`src/rtl/resumption_ctx_scheduler.sv`:
```
// resumption_ctx_scheduler: round-robin time-multiplexing of one resumption core among N_CTX contexts
module resumption_ctx_scheduler #(
  parameter int N_CTX    = 4,
  parameter int IN_W     = 1,
  parameter int OUT_W    = 1,
  parameter int TAG_W    = 1,
  parameter int TAG_INIT = 1
) (
  input  logic                       clk,
  input  logic                       rst,
  input  logic [N_CTX-1:0]           req_valid,
  input  logic [N_CTX*IN_W-1:0]      req_data,
  output logic [N_CTX-1:0]           req_ready,
  input  logic [N_CTX-1:0]           ctx_restart,
  output logic [TAG_W-1:0]           core_tag,
  output logic [IN_W-1:0]            core_in,
  input  logic [OUT_W-1:0]           core_out,
  input  logic [TAG_W-1:0]           core_tag_next,
  input  logic                       core_continue,
  output logic                       resp_valid,
  output logic [$clog2(N_CTX)-1:0]   resp_ctx,
  output logic [OUT_W-1:0]           resp_data,
  output logic                       resp_halted,
  output logic [N_CTX-1:0]           halted,
  output logic                       busy,
  output logic [15:0]                step_count
);
  localparam int PW = $clog2(N_CTX);
  logic [TAG_W-1:0] r_tag [N_CTX];
  logic [N_CTX-1:0] r_halted;
  logic [PW-1:0]    r_ptr;
  logic             r_resp_valid;
  logic [PW-1:0]    r_resp_ctx;
  logic [OUT_W-1:0] r_resp_data;
  logic             r_resp_halted;
  logic [15:0]      r_steps;
  logic [N_CTX-1:0] w_elig;
  logic [PW-1:0]    w_g;
  logic [PW-1:0]    w_idx;
  logic             w_any;
  assign w_elig = req_valid & ~r_halted & ~ctx_restart;
  // scan from farthest to nearest so the index closest to r_ptr wins
  always_comb begin
    w_any = 1'b0;
    w_g   = '0;
    w_idx = '0;
    for (int k = N_CTX - 1; k >= 0; k--) begin
      w_idx = r_ptr + PW'(k);
      if (w_elig[w_idx]) begin
        w_any = 1'b1;
        w_g   = w_idx;
      end
    end
  end
  assign busy        = |w_elig;
  assign req_ready   = w_any ? N_CTX'(1) << w_g : '0;
  assign core_tag    = w_any ? r_tag[w_g] : '0;
  assign core_in     = w_any ? req_data[int'(w_g)*IN_W +: IN_W] : '0;
  assign halted      = r_halted;
  assign resp_valid  = r_resp_valid;
  assign resp_ctx    = r_resp_ctx;
  assign resp_data   = r_resp_data;
  assign resp_halted = r_resp_halted;
  assign step_count  = r_steps;
  always_ff @(posedge clk) begin
    if (rst) begin
      for (int i = 0; i < N_CTX; i++) r_tag[i] <= TAG_W'(TAG_INIT);
      r_halted      <= '0;
      r_ptr         <= '0;
      r_resp_valid  <= 1'b0;
      r_resp_ctx    <= '0;
      r_resp_data   <= '0;
      r_resp_halted <= 1'b0;
      r_steps       <= '0;
    end else begin
      for (int i = 0; i < N_CTX; i++) begin
        if (ctx_restart[i]) begin
          r_tag[i]    <= TAG_W'(TAG_INIT);
          r_halted[i] <= 1'b0;
        end else if (w_any && w_g == PW'(i)) begin
          r_tag[i]    <= core_tag_next;
          r_halted[i] <= ~core_continue;
        end
      end
      r_resp_valid <= w_any;
      if (w_any) begin
        r_resp_ctx    <= w_g;
        r_resp_data   <= core_out;
        r_resp_halted <= ~core_continue;
        r_ptr         <= w_g + PW'(1);
        r_steps       <= r_steps + 16'(r_steps != 16'hFFFF);
      end
    end
  end
endmodule

```
`config.mk`:
```
export PLATFORM = asap7
export DESIGN_NAME = resumption_ctx_scheduler
export DESIGN_NICKNAME = d
export VERILOG_FILES = /design/src/rtl/resumption_ctx_scheduler.sv
export SDC_FILE = /design/constraint.sdc
export NUM_CORES = 1
export LEC_CHECK = 0
export BUFFER_PORTS_ARGS = -buffer_cell BUFx2_ASAP7_75t_R
export CAP_MARGIN = 5
export CORE_UTILIZATION = 40
export CORNER = TC
export DETAILED_ROUTE_END_ITERATION = 16
export PLACE_DENSITY = 0.69
export SLEW_MARGIN = 15
export SYNTH_ARGS = -nofsm -noshare
export SYNTH_HDL_FRONTEND = slang
export SYNTH_SLANG_ARGS = --single-unit
```
`constraint.sdc`:
```
# times in ps, capacitances in fF
create_clock -name clk -period 485 [get_ports clk]
set_input_delay 97 -clock clk [delete_from_list [all_inputs] [get_ports clk]]
set_output_delay 97 -clock clk [all_outputs]
set_load 0.5 [all_outputs]
```
==> results of run 1 <==
==> kinds of logic (layout without fill, tap and decap cells) <==
| group | Yosys count | after routing | synth area share (%) |
|---|---|---|---|
| AO/OA/AOI/OAI | 41 | 41 | 19.8 |
| XOR/XNOR | 3 | 3 | 2.07 |
| buffers and inverters | 49 | 96 | 10.9 |
| flip-flops | 31 | 31 | 37.7 |
| AND/OR/NAND/NOR | 76 | 76 | 29.5 |
==> cell usage after synthesis, types with 3 or more instances <==
cell type	instances
AND2x2	11
AND3x1	17
AO21x1	12
AOI211x1	3
AOI21x1	3
BUFx2	5
DFFHQNx1	31
INVx1	39
NAND2x1	13
NOR2x1	4
OA211x2	8
OA21x2	6
OR2x2	6
OR3x1	11
OR4x1	5
==> metrics by stage <==
stage | util [%] | hold WS [ps] | cell area (sq um) | setup slack, ps | power, uW
final | 50.0 | 59.4 | 29.0 | 64.0 | 166
after global placement | 48.8 | 59.1 | 28.3 | 70.3 | 121
after floorplan | - | 56.5 | 24.0 | 121 | 113
after detailed placement | 48.8 | 60.1 | 28.3 | 68.4 | 121
after CTS | 50.0 | 59.4 | 29.0 | 61.5 | 167
after global routing | 50.0 | 57.5 | 29.0 | 46.9 | 172
==> path summary, 6_finish.rpt <==
path / end / slack (ps) / startpoint / depth (start not counted)
worst max-delay path: core_in / 64 / halted[1] / 8
worst min register to register: halted[1] / 59 / halted[1] / 1
worst min-delay path: halted[1] / 59 / halted[1] / 1
worst max register to register: step_count[13] / 155 / step_count[7] / 7
==> state kept, by name, summed over array words and instances (netlist names) <==
| signal | count |
|---|---|
| resp_halted | 1 |
| resp_ctx | 2 |
| step_count | 16 |
| resp_data | 1 |
| resp_valid | 1 |
| r_ptr | 2 |
| r_tag | 4 |
| halted | 4 |
==> layout make-up <==
| type | count | area (sq um) | share of cell area (%) |
|---|---|---|---|
| multi-input cells | 120 | 12.3 | 42.4 |
| repair buffers | 48 | 3.50 | 12.1 |
| clock buffers | 7 | 0.685 | 2.36 |
| inverters | 41 | 1.84 | 6.33 |
| flip-flops and latches | 31 | 9.04 | 31.2 |
| well taps | 56 | 1.63 | 5.63 |
==> layer usage <==
metal  vias to the layer above  wire length [microns]  global-route usage [%]
M7                           -                      0                       0
M6                           0                      0                       0
M5                           0                     35                    3.87
M4                          34                     43                    2.40
M3                         109                    192                    10.1
M2                         937                    188                    13.7
M1                         752                      -                       -
==> worst max-delay path, delay by kind of cell, from the launching register on <==
family                 cells  cell delay, ps
AND/OR/NAND/NOR            3              92
flip-flops                 1              68
AO/OA/AOI/OAI              3              79
buffers and inverters      2              35
==> power breakdown <==
part           leakage (uW)  switching (uW)  total, uW  internal, uW
clock              0.000784            25.2       48.0          22.8
combinational        0.0178            17.6       35.6          18.0
sequential          0.00684            2.56       82.1          79.6
==> impl_metrics.ini, run 1 <==
[run_status]
outcome = finished clean

[worst_setup_path]
crit_type = register to output pin
cp-end-kind = output pin
cp_slowest_cell = DFFHQNx1
path_cells = INVx1 > OR3x1 > AO21x1 > NAND2x1 > NAND2x1 > AO21x1 > AO22x1 > BUFx2
max_stage_delay_ps = 68
start_kind = register
cp_max_fo = 7
arrival_ps = 324
crit_required_ps = 388

[floorplan]
fp.dieH_microns = 9.74
ios = 49
die_area_sq_um = 94.8
initial_utilization_pct = 41.3
rows = 28
die_x_microns = 9.74
core_area_sq_um = 58.0

[power_and_ir_drop]
powerDensity_nw_per_um2 = 5710
ir_drop_mv = 1.32
p_leak_uw = 0.0254

[route]
drcViolationCount = 0
wl_per_cell_microns = 1.51
num_vias = 1832
drt_wl_total_microns = 458
ant_nets = 0
drt_first_pass_iters = 2
first_iter_violations = 21
via_per_inst = 6.05

[timing]
period_share_pct = 86.8
tightest_slew_ps = 126
hold_viol = 0
setup_viol = 0
setup_tns_ps = 0
timing.fmax_ghz = 2.38
fin_skew_ps = 4.92
finalMaxSlewViolations = 0
rsz0062_at_grt = false
slew_headroom_pct = 60.6
finalCriticalPeriod_ps = 421

[cts]
cts_root_buffer = BUFx2
cts_tree = done
postCtsSetupBuffers = 0
cts_made_buffers = 5
h-tree-depth = 2
clk_pin_slew_worst_paths_ps = 26
cts_hold_buf = 0
cts_resized = 0
clkLatencyLatePin_ps = 50
clock-sinks = 31
clock_path_buffers = 2

[logic_synthesis]
synth.distinct_cells = 34
avgSynthCellArea_sq_um = 0.120
synth_cells = 200
ys_seq_area_share_pct = 37.7
synth_top_cell_area_share_pct = 37.7
ys_top_cells_by_area = DFFHQNx1, INVx1, AND3x1
synth_fp_nets = 217
yosys_warnings = 1
synthFlopType = DFFHQNx1
syn_area_sq_um = 24.0
async_flop_share_pct = 0
synth_top_cell_by_area = DFFHQNx1
ys_ff_latch = 31

[cells_and_area]
drive_above_1_share_pct = 40.1
layout_common_cells = BUFx2, INVx1, DFFHQNx1, AND3x1, NAND2x1
area_growth_pct = 21.1
final_common_cell = BUFx2
num_antenna_cells = 0
layoutNonFillerInstCount = 303
fin_nets = 264
fillers = 347

[placement]
dp_cells = 296
port_buffers = 48
hpwl_microns = 360
gp_congestion = 0.548

[grt]
grt-ovfl-total = 0
grt_pass1_vias = 1658
track_usage_pct = 6.08
grt_max_degree = 21
grt_pass1_wl_microns = 737

[run]
drv_cap = 0

[min_path]
timing.hold.worst.class = register to register
Power figures use the tool's default switching activity.
==> run 2: changes to the inputs <==
--- a/config.mk
+++ b/config.mk
@@ -11,6 +11,7 @@
 export CORNER = TC
 export DETAILED_ROUTE_END_ITERATION = 16
 export PLACE_DENSITY = 0.69
+export REMOVE_ABC_BUFFERS = 1
 export SLEW_MARGIN = 15
 export SYNTH_ARGS = -nofsm -noshare
 export SYNTH_HDL_FRONTEND = slang
==> impl_metrics.ini, run 2 (synthesis gave the netlist of run 1 again) <==
[run_status]
outcome = finished clean

[grt]
grt_max_degree = 21
grt-ovfl-total = 0
grt_pass1_vias = 1718
track_usage_pct = 6.23
grt_pass1_wl_microns = 769

[cells_and_area]
layout_common_cells = BUFx2, INVx1, DFFHQNx1, AND3x1, NAND2x1
drive_above_1_share_pct = 40.3
area_growth_pct = 21.0
largest_reg_flops = 16
num_antenna_cells = 0
fin_nets = 264
final_common_cell = BUFx2

[run]
drv_cap = 0

[timing]
slew_headroom_pct = 58.8
timing.fmax_ghz = 2.34
finalMaxSlewViolations = 0
fin_ws_ps = 57.9
setup_viol = 0
tightest_slew_ps = 132
setup_tns_ps = 0
fin_skew_ps = 4.49
finalCriticalPeriod_ps = 427
rsz0062_at_grt = false
hold_viol = 0
period_share_pct = 88.1

[floorplan]
initial_utilization_pct = 41.3
die_area_sq_um = 94.8
fp.dieH_microns = 9.74
ios = 49
core_area_sq_um = 58.0
rows = 28
die_x_microns = 9.74

[cts]
cts_resized = 0
clock_path_buffers = 2
h-tree-depth = 2
cts_tree = done
cts_made_buffers = 5
clkLatencyLatePin_ps = 51
postCtsSetupBuffers = 0
clock-sinks = 31
cts_hold_buf = 0
clk_pin_slew_worst_paths_ps = 29
cts_root_buffer = BUFx2

[placement]
port_buffers = 48
hpwl_microns = 376
dp_slack_ps = 67.6
gp_congestion = 0.527

[power_and_ir_drop]
powerDensity_nw_per_um2 = 5640
p_leak_uw = 0.0253
ir_drop_mv = 1.22

[worst_setup_path]
arrival_ps = 330
rr_worst_depth = 7
path_cells = INVx1 > OR3x1 > AO21x1 > NAND2x1 > NAND2x1 > AO21x1 > AO22x1 > BUFx2
cp-end-kind = output pin
path_depth = 8
crit_family = simple AND/OR/NAND/NOR gates
max_stage_delay_ps = 69
cp_max_fo = 7
crit_type = register to output pin
start_kind = register
crit_buf_inv = 2
cp_slowest_cell = DFFHQNx1
crit_required_ps = 388

[route]
drcViolationCount = 0
route.top_layer_used = M5
wl_m4_microns = 42
drt_wl_total_microns = 477
ant_nets = 0
routed-wl-m3_microns = 196
wl_per_cell_microns = 1.57
drt_first_pass_iters = 3
wl_m2_microns = 202
via_per_inst = 6.12
num_vias = 1860
first_iter_violations = 24

[min_path]
timing.hold.worst.class = register to register
min_delay_path_depth = 1
-- run 2: cell count changes in the layout (fill, tap and decap cells not counted) --
cell,previous run,this run
BUFx2,53,54
BUFx4f,1,2
BUFx10,1,0
-- run 2: final timing paths --
check	startpoint	endpoint	slack (ps)
worst max-delay path	halted[1]	core_in	58
worst min-delay path	halted[2]	halted[2]	59
worst max register to register	step_count[7]	step_count[13]	153
worst min register to register	halted[2]	halted[2]	59
-- run 2: per-stage QoR --
stage                     total power (uW)  area (sq um)  std cells  util [%]  hold WS (ps)
after global routing                   169          29.0        304      50.0          58.4
final                                  164          29.0        304      50.0          58.8
after global placement                 121          28.3        296      48.8          58.9
after detailed placement               121          28.3        296      48.8          59.4
after CTS                              165          29.0        304      50.0          58.6
after floorplan                        110          23.2        192         -          56.5
-- run 2: layout make-up --
cell class	count	area, sq um
Clock buffer	8	0.671
Fill cell	357	29.0
Inverter	41	1.84
Multi-Input combinational cell	120	12.3
Sequential cell	31	9.04
Tap cell	56	1.63
Timing Repair Buffer	48	3.50
-- run 2: power by group --
part	switching (uW)	internal [uW]	total [uW]	leakage [uW]
registers	2.61	79.6	82.2	0.00684
clock network	25.8	19.9	45.7	0.000682
logic	17.7	18.0	35.7	0.0178
total	46.1	118	164	0.0253
-- run 2: routing by layer --
layer | up-vias | track usage, %
M1 | 753 | -
M4 | 36 | 2.66
M7 | - | 0
M2 | 966 | 13.9
M3 | 105 | 10.4
M5 | 0 | 3.87
M6 | 0 | 0
==> run 3: changes to the inputs <==
==> constraint.sdc (replaced) <==
# times in ps, capacitances in fF
create_clock -name clk -period 485 [get_ports clk]
set_input_delay 24.25 -clock clk [delete_from_list [all_inputs] [get_ports clk]]
set_output_delay 24.25 -clock clk [all_outputs]
set_load 0.5 [all_outputs]
==> impl_metrics.ini, run 3 (synthesis gave the netlist of run 1 again) <==
[run]
drv_cap = 0

[timing]
hold_viol = 0
setup_tns_ps = 0
rsz0062_at_grt = false
fin_skew_ps = 4.13
fin_hold_ws_ps = 1.46
timing.fmax_ghz = 2.84
period_share_pct = 72.7
fin_ws_ps = 132
finalMaxSlewViolations = 0
slew_headroom_pct = 60.5
setup_viol = 0
tightest_slew_ps = 126
finalCriticalPeriod_ps = 353

[cells_and_area]
num_antenna_cells = 0
drive_above_1_share_pct = 41.0
fillers = 331
area_growth_pct = 22.3
multi_input_area_sq_um = 12.3
largest_reg_flops = 16
fin_nets = 268
final_common_cell = BUFx2
ff_latch_area_sq_um = 9.04
layout_common_cells = BUFx2, INVx1, DFFHQNx1, AND3x1, NAND2x1

[worst_setup_path]
critPathLaunch = halted[3]
crit_type = register to output pin
reg2reg_from = step_count[7]
max_stage_delay_ps = 66
arrival_ps = 328
start_kind = register
timing.rr.end = step_count[13]
rr_worst_depth = 7
endpoint = core_in
cp_max_fo = 7
cp_slowest_cell = DFFHQNx1
path_cells = INVx2 > OR3x1 > AOI22x1 > OA21x2 > NAND2x1 > AO21x1 > AO22x1 > BUFx2
cp-end-kind = output pin
crit_required_ps = 461
ff2ff_setup_slack_ps = 155

[grt]
grt_pass1_vias = 1708
grt_pass1_wl_microns = 771
grt_max_degree = 21
track_usage_pct = 6.24
grt-ovfl-total = 0

[power_and_ir_drop]
p_leak_uw = 0.0257
ir_drop_mv = 1.28
powerDensity_nw_per_um2 = 5670

[placement]
hpwl_microns = 374
dp_slack_ps = 160
port_buffers = 48
gp_congestion = 0.538

[floorplan]
rows = 28
core_area_sq_um = 58.0
initial_utilization_pct = 41.3
ios = 49
die_area_sq_um = 94.8
die_x_microns = 9.74
fp.dieH_microns = 9.74

[cts]
clock-sinks = 31
cts_made_buffers = 5
cts_hold_buf = 2
clkLatencyLatePin_ps = 50
cts_resized = 0
h-tree-depth = 2
clock_path_buffers = 2
clk_pin_slew_worst_paths_ps = 27
cts_tree = done
postCtsSetupBuffers = 0
cts_root_buffer = BUFx2

[route]
drt_first_pass_iters = 4
ant_nets = 0
first_iter_violations = 30
drcViolationCount = 0
drt_wl_total_microns = 465
wl_per_cell_microns = 1.51
num_vias = 1824
via_per_inst = 5.94

[run_status]
outcome = finished clean

[min_path]
timing.hold.worst.class = input pin to register
-- run 3: area by class of cell --
| cell class | instances | share of cell area [%] |
|---|---|---|
| multi-input combinational | 120 | 42.0 |
| sequential | 31 | 30.9 |
| timing repair buffer | 52 | 12.9 |
| inverter | 41 | 6.27 |
| tap | 56 | 5.57 |
| clock buffer | 7 | 2.34 |
-- run 3: worst max-delay path, delay by kind of cell, from the launching register on --
kind	cells	cell delay, ps
buffers and inverters	2	31
AO/OA/AOI/OAI	4	113
AND/OR/NAND/NOR	2	67
flip-flops	1	66
-- run 3: worst min path at each step --
stage                     depth (start not counted)        end      startpoint  slack (ps)
final                                             3  halted[2]   core_continue           1
after detailed placement                          2  halted[3]  ctx_restart[3]          45
after global routing                              3  halted[2]   core_continue         0.6
after global placement                            2  halted[3]  ctx_restart[3]          46
after floorplan                                   1  halted[3]             rst          20
after CTS                                         2  resp_data        core_out         0.8
-- run 3: metal layers --
layer	vias up	track usage [%]	wire, microns
M1	760	-	-
M2	916	14.0	186
M3	114	11.1	204
M4	34	2.19	45
M5	0	3.39	29
M6	0	0	0
M7	-	0	0
-- run 3: per-stage QoR --
stage / std cells / instance area (sq um) / utilization, % / total power, uW
floorplan: 192 / 23.2 / - / 110
CTS: 305 / 29.1 / 50.3 / 167
finish: 307 / 29.3 / 50.5 / 166
global route: 307 / 29.3 / 50.5 / 171
detailed placement: 296 / 28.3 / 48.8 / 121
global placement: 296 / 28.3 / 48.8 / 121
-- run 3: report_power, final --
group	switching [uW]	leakage [uW]	total, uW	internal (uW)
Clock	24.9	0.000784	47.8	22.8
Sequential	2.55	0.00684	82.1	79.6
Combinational	17.7	0.0181	36.1	18.4
Total	45.2	0.0257	166	121
